[src/rtl/pong_game.sv]
// Two-player pong game engine: serve timing, paddle/ball motion, collisions and scoring.
module pong_game #(
   parameter int unsigned CORDW        = 10,
   parameter int unsigned H_RES        = 640,
   parameter int unsigned V_RES        = 480,
   parameter int unsigned BALL_SIZE    = 8,
   parameter int unsigned BALL_SPD     = 2,
   parameter int unsigned PAD_W        = 8,
   parameter int unsigned PAD_H        = 64,
   parameter int unsigned PAD_OFS      = 16,
   parameter int unsigned PAD_SPD      = 4,
   parameter int unsigned SCORE_W      = 4,
   parameter int unsigned WIN_SCORE    = 9,
   parameter int unsigned SERVE_FRAMES = 60
) (
   input  logic               pix_clk,
   input  logic               rst_pix_n,
   input  logic               frame,
   input  logic               start,
   input  logic [1:0]         btn_up,
   input  logic [1:0]         btn_dn,
   output logic [CORDW-1:0]   ball_x,
   output logic [CORDW-1:0]   ball_y,
   output logic [CORDW-1:0]   pad_y0,
   output logic [CORDW-1:0]   pad_y1,
   output logic [SCORE_W-1:0] score0,
   output logic [SCORE_W-1:0] score1,
   output logic               playing,
   output logic               game_over,
   output logic [1:0]         point,
   output logic               upd_done
);

   // One extra bit of headroom so sums are compared before truncation.
   localparam int unsigned AW    = CORDW + 1;
   localparam int unsigned CNT_W = $clog2(SERVE_FRAMES + 1);

   localparam logic [CORDW-1:0] BALL_X0 = CORDW'((H_RES - BALL_SIZE) / 2);
   localparam logic [CORDW-1:0] BALL_Y0 = CORDW'((V_RES - BALL_SIZE) / 2);
   localparam logic [CORDW-1:0] PAD_Y0  = CORDW'((V_RES - PAD_H) / 2);

   localparam logic [AW-1:0] SPD     = AW'(BALL_SPD);
   localparam logic [AW-1:0] BS      = AW'(BALL_SIZE);
   localparam logic [AW-1:0] PH      = AW'(PAD_H);
   localparam logic [AW-1:0] PSPD    = AW'(PAD_SPD);
   localparam logic [AW-1:0] Y_MAX   = AW'(V_RES - BALL_SIZE);
   localparam logic [AW-1:0] X_MAX   = AW'(H_RES - BALL_SIZE);
   localparam logic [AW-1:0] PAD_MAX = AW'(V_RES - PAD_H);
   localparam logic [AW-1:0] EDGE_L  = AW'(PAD_OFS + PAD_W);
   localparam logic [AW-1:0] EDGE_R  = AW'(H_RES - PAD_OFS - PAD_W - BALL_SIZE);

   typedef enum logic [2:0] {
      IDLE,
      SERVE_WAIT,
      PLAY,
      UPD_PAD,
      UPD_BALL,
      OVER
   } state_t;

   state_t             state;
   logic [CNT_W-1:0]   serve_cnt;
   logic               dx_rt;
   logic               dy_dn;

   logic [AW-1:0]      bx, by, p0, p1;
   logic [CORDW-1:0]   nx, ny;
   logic               ndx, ndy;
   logic               ovl0, ovl1;
   logic               miss_l, miss_r;
   logic [SCORE_W-1:0] score_new;

   // Saturating paddle step; both or neither button holds the paddle.
   function automatic logic [CORDW-1:0] pad_move(input logic [CORDW-1:0] p,
                                                  input logic up, input logic dn);
      logic [AW-1:0] pw;
      pw = AW'(p);
      if (up && !dn) begin
         return (pw < PSPD) ? '0 : CORDW'(pw - PSPD);
      end else if (dn && !up) begin
         return (pw + PSPD > PAD_MAX) ? CORDW'(PAD_MAX) : CORDW'(pw + PSPD);
      end
      return p;
   endfunction

   // Next ball position, wall bounces, paddle hits and misses from the current registers.
   always_comb begin
      bx     = AW'(ball_x);
      by     = AW'(ball_y);
      p0     = AW'(pad_y0);
      p1     = AW'(pad_y1);
      ny     = ball_y;
      ndy    = dy_dn;
      nx     = ball_x;
      ndx    = dx_rt;
      miss_l = 1'b0;
      miss_r = 1'b0;

      if (dy_dn) begin
         if (by + SPD > Y_MAX) begin
            ny  = CORDW'(Y_MAX);
            ndy = 1'b0;
         end else begin
            ny  = CORDW'(by + SPD);
         end
      end else begin
         if (by < SPD) begin
            ny  = '0;
            ndy = 1'b1;
         end else begin
            ny  = CORDW'(by - SPD);
         end
      end

      ovl0 = (by + BS > p0) && (by < p0 + PH);
      ovl1 = (by + BS > p1) && (by < p1 + PH);

      if (dx_rt) begin
         if ((bx <= EDGE_R) && (bx + SPD >= EDGE_R) && ovl1) begin
            nx  = CORDW'(EDGE_R);
            ndx = 1'b0;
         end else if (bx + SPD > X_MAX) begin
            miss_r = 1'b1;
         end else begin
            nx = CORDW'(bx + SPD);
         end
      end else begin
         if ((bx >= EDGE_L) && (bx - SPD <= EDGE_L) && ovl0) begin
            nx  = CORDW'(EDGE_L);
            ndx = 1'b1;
         end else if (bx < SPD) begin
            miss_l = 1'b1;
         end else begin
            nx = CORDW'(bx - SPD);
         end
      end

      score_new = miss_l ? (score1 + SCORE_W'(1)) : (score0 + SCORE_W'(1));
   end

   // Game FSM with all game state and status outputs registered.
   always_ff @(posedge pix_clk or negedge rst_pix_n) begin
      if (!rst_pix_n) begin
         state     <= IDLE;
         serve_cnt <= '0;
         ball_x    <= BALL_X0;
         ball_y    <= BALL_Y0;
         pad_y0    <= PAD_Y0;
         pad_y1    <= PAD_Y0;
         dx_rt     <= 1'b1;
         dy_dn     <= 1'b1;
         score0    <= '0;
         score1    <= '0;
         playing   <= 1'b0;
         game_over <= 1'b0;
         point     <= '0;
         upd_done  <= 1'b0;
      end else begin
         point    <= '0;
         upd_done <= 1'b0;
         case (state)
            IDLE: begin
               if (start) begin
                  state     <= SERVE_WAIT;
                  serve_cnt <= '0;
               end
            end
            SERVE_WAIT: begin
               if (frame) begin
                  serve_cnt <= serve_cnt + CNT_W'(1);
                  if (serve_cnt == CNT_W'(SERVE_FRAMES - 1)) begin
                     state   <= PLAY;
                     playing <= 1'b1;
                  end
               end
            end
            PLAY: begin
               if (frame) begin
                  state <= UPD_PAD;
               end
            end
            UPD_PAD: begin
               pad_y0 <= pad_move(pad_y0, btn_up[0], btn_dn[0]);
               pad_y1 <= pad_move(pad_y1, btn_up[1], btn_dn[1]);
               state  <= UPD_BALL;
            end
            UPD_BALL: begin
               upd_done <= 1'b1;
               if (miss_l || miss_r) begin
                  // Re-centre and serve toward the player who conceded.
                  point  <= {miss_l, miss_r};
                  ball_x <= BALL_X0;
                  ball_y <= BALL_Y0;
                  dx_rt  <= miss_r;
                  if (miss_l) begin
                     score1 <= score_new;
                  end else begin
                     score0 <= score_new;
                  end
                  playing <= 1'b0;
                  if (score_new == SCORE_W'(WIN_SCORE)) begin
                     state     <= OVER;
                     game_over <= 1'b1;
                  end else begin
                     state     <= SERVE_WAIT;
                     serve_cnt <= '0;
                  end
               end else begin
                  ball_x <= nx;
                  ball_y <= ny;
                  dx_rt  <= ndx;
                  dy_dn  <= ndy;
                  state  <= PLAY;
               end
            end
            OVER: begin
               if (start) begin
                  score0    <= '0;
                  score1    <= '0;
                  ball_x    <= BALL_X0;
                  ball_y    <= BALL_Y0;
                  pad_y0    <= PAD_Y0;
                  pad_y1    <= PAD_Y0;
                  game_over <= 1'b0;
                  serve_cnt <= '0;
                  state     <= SERVE_WAIT;
               end
            end
            default: begin
               state <= IDLE;
            end
         endcase
      end
   end

endmodule
[config.mk]
export PLATFORM = asap7
export DESIGN_NAME = pong_game
export DESIGN_NICKNAME = d
export VERILOG_FILES = /design/src/rtl/pong_game.sv
export SDC_FILE = /design/constraint.sdc
export NUM_CORES = 1
export LEC_CHECK = 0
export BUFFER_PORTS_ARGS = -buffer_cell BUFx2_ASAP7_75t_R
export CAP_MARGIN = 20
export CORE_MARGIN = 1.2
export CORE_UTILIZATION = 48
export CORNER = BC
export DETAILED_ROUTE_END_ITERATION = 12
export PLACE_DENSITY = 0.69
export RECOVER_POWER = 50
export SLEW_MARGIN = 5
export SYNTH_ARGS = -nofsm -noshare
export SYNTH_HDL_FRONTEND = slang
export SYNTH_SLANG_ARGS = --single-unit
[constraint.sdc]
# times in ps, capacitances in fF
create_clock -name pix_clk -period 630 [get_ports pix_clk]
set_input_delay 94.5 -clock pix_clk [delete_from_list [all_inputs] [get_ports pix_clk]]
set_output_delay 94.5 -clock pix_clk [all_outputs]
set_load 0.5 [all_outputs]
==> results of run 1 <==
-- registers in the layout (all words and copies together) (netlist names) --
signal,flops
pad_y0,8
score0,4
upd_done,1
game_over,1
ball_x,9
point,2
dy_dn,1
dx_rt,1
ball_y,9
state,3
serve_cnt,6
pad_y1,8
score1,4
playing,1
-- worst max-delay path by stage --
stage / end / from / cells past startpoint / slack [ps]
floorplan: ball_x[2] / ball_y[5] / 12 / 319
global placement: ball_x[2] / ball_y[5] / 10 / 283
detailed placement: ball_x[2] / ball_y[5] / 10 / 276
CTS: ball_x[2] / ball_y[5] / 10 / 274
global route: ball_x[2] / ball_y[5] / 10 / 260
finish: ball_x[2] / ball_y[5] / 10 / 270
-- power breakdown --
group	switching [mW]	total (mW)	leakage [nW]	internal [mW]
clock	0.0595	0.116	1.38	0.0565
combinational	0.298	0.625	42.4	0.328
sequential	0.124	0.313	6.56	0.189
-- area by class of cell --
cell class	count	area share [%]
clock inverters	5	0.475
flip-flops and latches	58	24.7
tie cells	64	3.14
multi-input cells	482	58.7
well taps	96	3.14
clock buffers	11	1.49
repair buffers	54	4.42
inverters	79	3.95
-- through the flow --
step | power (mW) | instance area [um^2] | setup WS [ps] | hold slack (ps)
4_1_cts | 1.05 | 89.1 | 274 | 45.6
6_report | 1.05 | 89.0 | 270 | 45.2
2_1_floorplan | 0.872 | 85.8 | 319 | 42.8
3_5_place_dp | 0.936 | 87.3 | 276 | 45.2
5_1_grt | 1.09 | 89.0 | 260 | 47.8
3_3_place_gp | 0.927 | 87.3 | 283 | 44.4
-- per-layer routing --
layer  global-route usage [%]  vias to the layer above  wire (um)
M7                          0                        -          0
M6                          0                        0          0
M5                       1.96                        2         36
M4                       2.21                       41        192
M3                       19.2                      474        948
M2                       23.4                     3732        750
M1                          -                     2502          -
-- layout by cell type, fill, tap and decap left out, types with 7 or more instances in the layout --
| cell type | Yosys | routed |
|---|---|---|
| OR4x1 | 17 | 17 |
| AOI21x1 | 16 | 16 |
| BUFx2 | 49 | 54 |
| AND3x1 | 32 | 32 |
| AOI22x1 | 7 | 7 |
| OR2x2 | 19 | 19 |
| OA21x2 | 38 | 38 |
| AO22x1 | 9 | 9 |
| XNOR2x2 | 16 | 16 |
| AO32x1 | 16 | 16 |
| AND4x1 | 10 | 10 |
| OR3x1 | 31 | 31 |
| OA31x2 | 7 | 7 |
| OAI21x1 | 18 | 18 |
| DFFASRHQNx1 | 58 | 58 |
| AND2x2 | 24 | 24 |
| TIEHIx1 | 1 | 58 |
| NAND2x1 | 41 | 41 |
| INVx1 | 75 | 76 |
| OA211x2 | 25 | 25 |
| NOR2x1 | 18 | 18 |
| BUFx4 | 1 | 9 |
| OAI22x1 | 7 | 7 |
| AO21x1 | 75 | 75 |
-- cell families (layout without fill, tap and decap cells) --
logic type	Yosys count	count (layout)	share of synthesized area (%)
AOI/OAI and AO/OA	244	244	34.2
xor gates and xnor gates	22	22	4.25
adders and majority gates	4	4	0.720
buffers and inverters	141	149	10.5
DFF	58	58	26.5
other	2	64	0.105
and+or+nand+nor	212	212	23.7
==> impl_results.md, run 1 <==
* Root Driver: BUFx4
* Leakage power at 50.3 nW
* Vias per cell at 7.95
* Worst-margin pin slew at 227 ps
* Final setup fails at 0
* Vias in the first global route at 5970
* Die W at 15.6 um
* Num CTS Buffers at 9
* Clk Latency, worst-skew pair at 48 ps
* R2R Path End: ball_x[2]
* DP Cell Count at 833
* Warning count from the yosys run at 1
* Crit-path max cell delay at 81 ps
* Top cells by area, synth: DFFASRHQNx1 (26%), AO21x1 (7.9%), OA21x2 (4.7%)
* Area leader, netlist: DFFASRHQNx1
* Initial DRC count at 197
* Post-CTS Repair Setup Buffers at 0
* Worst Path Required at 664 ps
* Hold Path Depth at 1
* First-pass GRT wire length at 3050 um
* Top cell by count, worst path: OR2x2
* CP arrival at 394 ps
* Die area at 242 um^2
* Reg-to-reg startpoint: ball_y[5]
* Antenna-violating nets left at 0
* Number of diodes at 0
* Row cnt at 48
* # Max-Cap Violations at 0
* Total Nets Final at 757
* Critical path's slowest cell: DFFASRHQNx1
* Cells after Synth at 683
* Register Area at 22.0 um^2
* VDD IR max at 2310 uV
* H-tree Lvls at 3
* Detailed Place HPWL at 1440 um
* Fill count at 931
* Critical path peak fanout at 18
* RSZ-0062 raised after global routing: false
* Worst Skew at 3.27 ps
* Worst setup SP type: flip-flop
* Min-Delay Path Class: reg -> reg
* Congestion Overflow GR at 0
* Footprint of the multi-input gates at 52.3 um^2
* Max-slew violation count at 0
* I/O pin count at 61
* Crit share post-route at 57.1%
* Reg2Reg Depth at 10
* Min Tclk post-route at 360 ps
* Core ar. at 169 um^2
* Critical path buffers and inverters at 1
* Port Buffers at 54
* Commonest cells in the netlist: AO21x1 (75), INVx1 (75), DFFASRHQNx1 (58)
* Drt drc at 0
* Post-synth ARST share at 100%
* Final Non-Filler Cells at 849
* Yosys reg bits at 58
* Largest net degree at the start of global routing at 59
* Via count at 6751
* CTS tree: done
* Top-area cell type share of the netlist area at 26.5%
* # hold bufs at CTS at 0
* Worst path cell trace: OR5x1, OR2x2, INVx1, FAx1, OR3x1, OR2x2, OA31x2, AO211x2, AO221x1, AND4x1
* Clock-pin transition on the worst setup and hold timing paths at 16 ps
* Total wire length at 1930 um
* Slew HR at 29.2%
* Share of post-route cells with drive strength above 1 at 30.5%
* Buffer depth of the longest clock path at 2
* Total global-route track usage at 9.63%
* Mean Syn Cell Area at 0.122 um^2
* FMAX at 2780 MHz
* Hold path startpoint: serve_cnt[3]
* Pre-Repair DR Iteration Count at 4
* Worst Setup End Kind: flip-flop
* Post-layout util at 52.6%
* Worst Setup Path Type: reg -> reg
* Clk sinks at 58
* Family with the most delay on the worst path: simple AND/OR/NAND/NOR gates
* Final Hold Viols at 0
* Initial core utilization at 49.1%
* Post-Syn Area at 83.1 um^2
* Syn-to-layout area delta at 7.18%
* Unique masters post-synth at 50
* DR WL/cell at 2.27 um
* Hold EP: serve_cnt[3]
* Outcome: completed
* Die H at 15.6 um
* Post-synthesis sequential area ratio at 26.5%
* Setup TNS Final at 0 ps
* Post-CTS Resized at 0
* P per Cell Area at 11800 nW/um^2
* Most used DFF post-synth: DFFASRHQNx1
* Final GP Congestion at 0.578
* R2r setup slk at 270 ps
(Power assumes the default switching activity.)
==> inputs of run 2 (changes only) <==
--- a/config.mk
+++ b/config.mk
@@ -11,7 +11,7 @@
 export CORE_UTILIZATION = 48
 export CORNER = BC
 export DETAILED_ROUTE_END_ITERATION = 12
-export PLACE_DENSITY = 0.69
+export PLACE_DENSITY = 0.71
 export RECOVER_POWER = 50
 export SLEW_MARGIN = 5
 export SYNTH_ARGS = -nofsm -noshare
==> constraint.sdc (replaced) <==
# times in ps, capacitances in fF
create_clock -name pix_clk -period 290 [get_ports pix_clk]
set_input_delay 43.5 -clock pix_clk [delete_from_list [all_inputs] [get_ports pix_clk]]
set_output_delay 43.5 -clock pix_clk [all_outputs]
set_load 0.5 [all_outputs]
==> impl_results.md, run 2 (synthesis results as in run 1) <==
* Final GP Congestion at 0.605
* Worst Setup Path Type: reg -> reg
* Worst Setup End Kind: flip-flop
* Top flop regs: ball_x: 9 flops, ball_y: 9 flops
* Critical path's slowest cell: DFFASRHQNx1
* Clk Latency, worst-skew pair at 48 ps
* Congestion Overflow GR at 0
* R2R Path End: ball_y[6]
* Vias per cell at 7.92
* Crit-path max cell delay at 53 ps
* Row cnt at 48
* Buffer depth of the longest clock path at 2
* M4 routed WL at 223 um
* Root Driver: BUFx4
* First-pass GRT wire length at 3190 um
* Total wire length at 2020 um
* Pre-Repair DR Iteration Count at 4
* Outcome: completed
* Via count at 7084
* Die H at 15.6 um
* Worst-margin pin slew at 111 ps
* Post-CTS Repair Setup Buffers at 0
* CP arrival at 317 ps
* Max Used Layer: M5
* WL M3 at 1040 um
* Number of diodes at 0
* Total Nets Final at 802
* Drt drc at 0
* Worst Skew at 3.48 ps
* Detailed Place HPWL at 1560 um
* Worst Path Required at 323 ps
* Slew HR at 65.4%
* Vias in the first global route at 6397
* Die W at 15.6 um
* Total global-route track usage at 10.1%
* VDD IR max at 4880 uV
* Antenna-violating nets left at 0
* Final Hold Viols at 0
* R2r setup slk at 7 ps
* P per Cell Area at 25900 nW/um^2
* Place WS at 11.4 ps
* Family with the most delay on the worst path: simple AND/OR/NAND/NOR gates
* DR WL/cell at 2.26 um
* RSZ-0062 raised after global routing: false
* Commonest cells after routing, fill and taps aside: INVx1 (77), AO21x1 (75), DFFASRHQNx1 (58), TIEHIx1 (58), BUFx2 (57)
* Setup TNS Final at 0 ps
* M2 WL at 710 um
* Syn-to-layout area delta at 12.3%
* Commonest non-fill, non-tap cell in the layout: INVx1
* Reg-to-reg startpoint: ball_x[4]
* FMAX at 3530 MHz
* Min-Delay Path Class: in -> async
* Clock-pin transition on the worst setup and hold timing paths at 17 ps
* Die area at 242 um^2
* Min Tclk post-route at 283 ps
* H-tree Lvls at 3
* # Max-Cap Violations at 0
* Reg2Reg Depth at 9
* Share of post-route cells with drive strength above 1 at 34.3%
* Num CTS Buffers at 9
* Final setup fails at 0
* Max-slew violation count at 0
* Post-CTS Resized at 0
* Worst setup SP type: flip-flop
* Largest net degree at the start of global routing at 24
* Worst path cell trace: OR4x2, OR3x1, AO21x1, AO21x1, BUFx3, AND2x2, OA21x2, AO21x1, AOI22x1
* Clk sinks at 58
* Post-route worst setup slack at 6.71 ps
* Core ar. at 169 um^2
* Crit share post-route at 97.7%
* Critical path peak fanout at 15
* # hold bufs at CTS at 0
* Fill count at 926
* I/O pin count at 61
* Top cell by count, worst path: AO21x1
* Overall Power at 2.41 mW
* Leakage power at 55.4 nW
* CTS tree: done
* Initial core utilization at 49.1%
* Critical path buffers and inverters at 1
* Port Buffers at 54
* Initial DRC count at 165
run 2: cell types whose count changed in the layout (fill, tap and decap cells not counted):
cell / before / now
INVx4: 2 / 3
BUFx6f: 0 / 2
INVx1: 76 / 77
INVx3: 3 / 2
BUFx3: 0 / 40
BUFx12: 1 / 3
INVx2: 2 / 0
BUFx8: 1 / 0
BUFx2: 54 / 57
run 2: worst max path at each step:
stage | from | endpoint | slack (ps) | cells after the start
floorplan | ball_y[4] | ball_x[2] | -6 | 12
global placement | ball_y[6] | ball_x[2] | 17 | 10
detailed placement | ball_y[6] | ball_x[2] | 11 | 10
CTS | ball_y[6] | ball_x[2] | 10 | 10
global route | ball_y[6] | ball_x[2] | 2 | 10
finish | ball_x[4] | ball_y[6] | 7 | 9
run 2: worst reg2reg max path: cells and delay by family (launching register included):
family	cells	stage delay, ps
AO/OA/AOI/OAI	5	99
AND/OR/NAND/NOR	3	96
flip-flops	1	53
buffers and inverters	1	21
run 2: per-stage QoR:
stage,hold slack (ps),utilization [%],instances,area [um^2]
after floorplan,17.7,-,745,85.9
after global placement,44.9,54.0,878,91.4
after detailed placement,45.8,54.0,878,91.4
after CTS,6.40,55.2,894,93.4
after global routing,3.75,55.1,894,93.3
final,3.99,55.1,894,93.3
run 2: area by class of cell:
class,count,area (um^2),area share [%]
multi-input cells,482,52.3,56.0
flip-flops and latches,58,22.0,23.6
repair buffers,99,7.95,8.52
inverters,79,3.51,3.77
well taps,96,2.80,3.00
tie cells,64,2.80,3.00
clock buffers,12,1.62,1.73
clock inverters,4,0.365,0.391
run 2: power breakdown:
group	switching, mW	internal, mW	total [mW]
sequential	0.149	0.408	0.557
clock	0.132	0.152	0.284
combinational	0.791	0.782	1.57
total	1.07	1.34	2.41
run 2: layer usage:
layer	GRT usage (%)	vias up
M4	2.77	52
M2	22.5	3925
M7	0	-
M1	-	2592
M6	0	0
M5	2.38	0
M3	21.1	515
==> inputs of run 3 (changes only) <==
--- a/config.mk
+++ b/config.mk
@@ -8,10 +8,9 @@
 export BUFFER_PORTS_ARGS = -buffer_cell BUFx2_ASAP7_75t_R
 export CAP_MARGIN = 20
 export CORE_MARGIN = 1.2
-export CORE_UTILIZATION = 48
+export CORE_UTILIZATION = 35
 export CORNER = BC
 export DETAILED_ROUTE_END_ITERATION = 12
-export PLACE_DENSITY = 0.71
 export RECOVER_POWER = 50
 export SLEW_MARGIN = 5
 export SYNTH_ARGS = -nofsm -noshare
==> impl_results.md, run 3 (synthesis results as in run 1) <==
* Slew HR at 65.6%
* Leakage power at 56.1 nW
* Place WS at 14.7 ps
* CP arrival at 311 ps
* Final GP Congestion at 0.578
* Clk sinks at 58
* Commonest non-fill, non-tap cell in the layout: INVx1
* Initial core utilization at 35.8%
* Pre-Repair DR Iteration Count at 4
* Largest net degree at the start of global routing at 31
* Via count at 6863
* Crit share post-route at 95.9%
* Max-slew violation count at 0
* Post-route worst setup slack at 12.0 ps
* Commonest cells after routing, fill and taps aside: INVx1 (77), AO21x1 (75), DFFASRHQNx1 (58), TIEHIx1 (58), BUFx2 (56)
* Worst setup SP type: flip-flop
* H-tree Lvls at 3
* Port Buffers at 54
* Detailed Place HPWL at 1590 um
* Register Area at 22.0 um^2
* # hold bufs at CTS at 0
* Overall Power at 2.41 mW
* Share of post-route cells with drive strength above 1 at 35.0%
* Congestion Overflow GR at 0
* R2R Path End: ball_x[2]
* P per Cell Area at 25500 nW/um^2
* First-pass GRT wire length at 3190 um
* VDD IR max at 6370 uV
* # Max-Cap Violations at 0
* Post-route cell area at 94.3 um^2
* Setup TNS Final at 0 ps
* Total Nets Final at 811
* R2r setup slk at 12 ps
* Worst Skew at 2.70 ps
* Reg-to-reg startpoint: ball_y[7]
* FMAX at 3600 MHz
* CTS tree: done
* Number of diodes at 0
* M2 WL at 801 um
* Hold slack at 6.51 ps
* M4 routed WL at 176 um
* Drt drc at 0
* DR WL/cell at 2.21 um
* Vias in the first global route at 6124
* Reg2Reg Depth at 10
* Critical path peak fanout at 4
* WL M3 at 1010 um
* Total global-route track usage at 7.71%
* Num CTS Buffers at 9
* Footprint of the multi-input gates at 52.3 um^2
* Die H at 17.8 um
* Row cnt at 56
* Total wire length at 2030 um
* Min-Delay Path Class: in -> async
* Final Hold Viols at 0
* Top flop regs: ball_x: 9 flops, ball_y: 9 flops
* Fill count at 1246
* Worst Path Required at 323 ps
* Post-CTS Repair Setup Buffers at 0
* Vias per cell at 7.48
* Clock-pin transition on the worst setup and hold timing paths at 16 ps
* Die W at 17.8 um
* Initial DRC count at 108
* Final setup fails at 0
* Clk Latency, worst-skew pair at 47 ps
* Buffer depth of the longest clock path at 2
* Worst Setup End Kind: flip-flop
* Outcome: completed
* Antenna-violating nets left at 0
* Post-place instance area at 92.6 um^2
* Syn-to-layout area delta at 13.5%
* RSZ-0062 raised after global routing: false
* Die area at 317 um^2
* Post-CTS Resized at 0
* Core ar. at 232 um^2
* I/O pin count at 61
* Worst-margin pin slew at 110 ps
* Min Tclk post-route at 278 ps
* Worst Setup Path Type: reg -> reg
* Root Driver: BUFx4
[run 3: report_power, final]
group	switching (mW)	internal, mW
Sequential	0.134	0.409
Clock	0.123	0.141
Combinational	0.805	0.798
Total	1.06	1.35
[run 3: worst max-delay path by stage]
| stage | slack [ps] | cells after the start | to | startpoint |
|---|---|---|---|---|
| after global routing | 5 | 10 | ball_x[2] | ball_y[5] |
| final | 12 | 10 | ball_x[2] | ball_y[7] |
| after floorplan | -6 | 12 | ball_x[2] | ball_y[4] |
| after CTS | 13 | 10 | ball_x[2] | ball_y[5] |
| after detailed placement | 15 | 10 | ball_x[2] | ball_y[5] |
| after global placement | 18 | 10 | ball_x[2] | ball_y[5] |
[run 3: stage by stage]
step	std cells	utilization [%]
after floorplan	745	-
after global placement	903	40.0
after detailed placement	903	40.0
after CTS	918	40.7
after global routing	918	40.7
final	918	40.7
[run 3: cell type report]
| cell class | instances | area share (%) |
|---|---|---|
| flip-flops and latches | 58 | 23.3 |
| inverters | 79 | 3.73 |
| tie cells | 64 | 2.97 |
| clock buffers | 12 | 1.65 |
| well taps | 112 | 3.46 |
| multi-input cells | 482 | 55.4 |
| clock inverters | 3 | 0.263 |
| repair buffers | 108 | 9.21 |
[run 3: metal layers]
metal	part of all wire [%]	GRT usage, %	vias up
M1	-	-	2609
M3	50	15.9	358
M5	1.8	1.58	0
M6	0	0	0
M7	0	0	-
M2	40	18.0	3858
M4	8.7	1.86	38
[run 3: critical path: stages, from the launching register on]
cell and delay [ps]:
DFFASRHQNx1 43, OR5x1 36, OR2x2 21, INVx3 9, FAx1 27, OR3x1 24
OR2x2 17, OA31x2 21, AO211x2 23, AO221x1 21, AND4x1 20
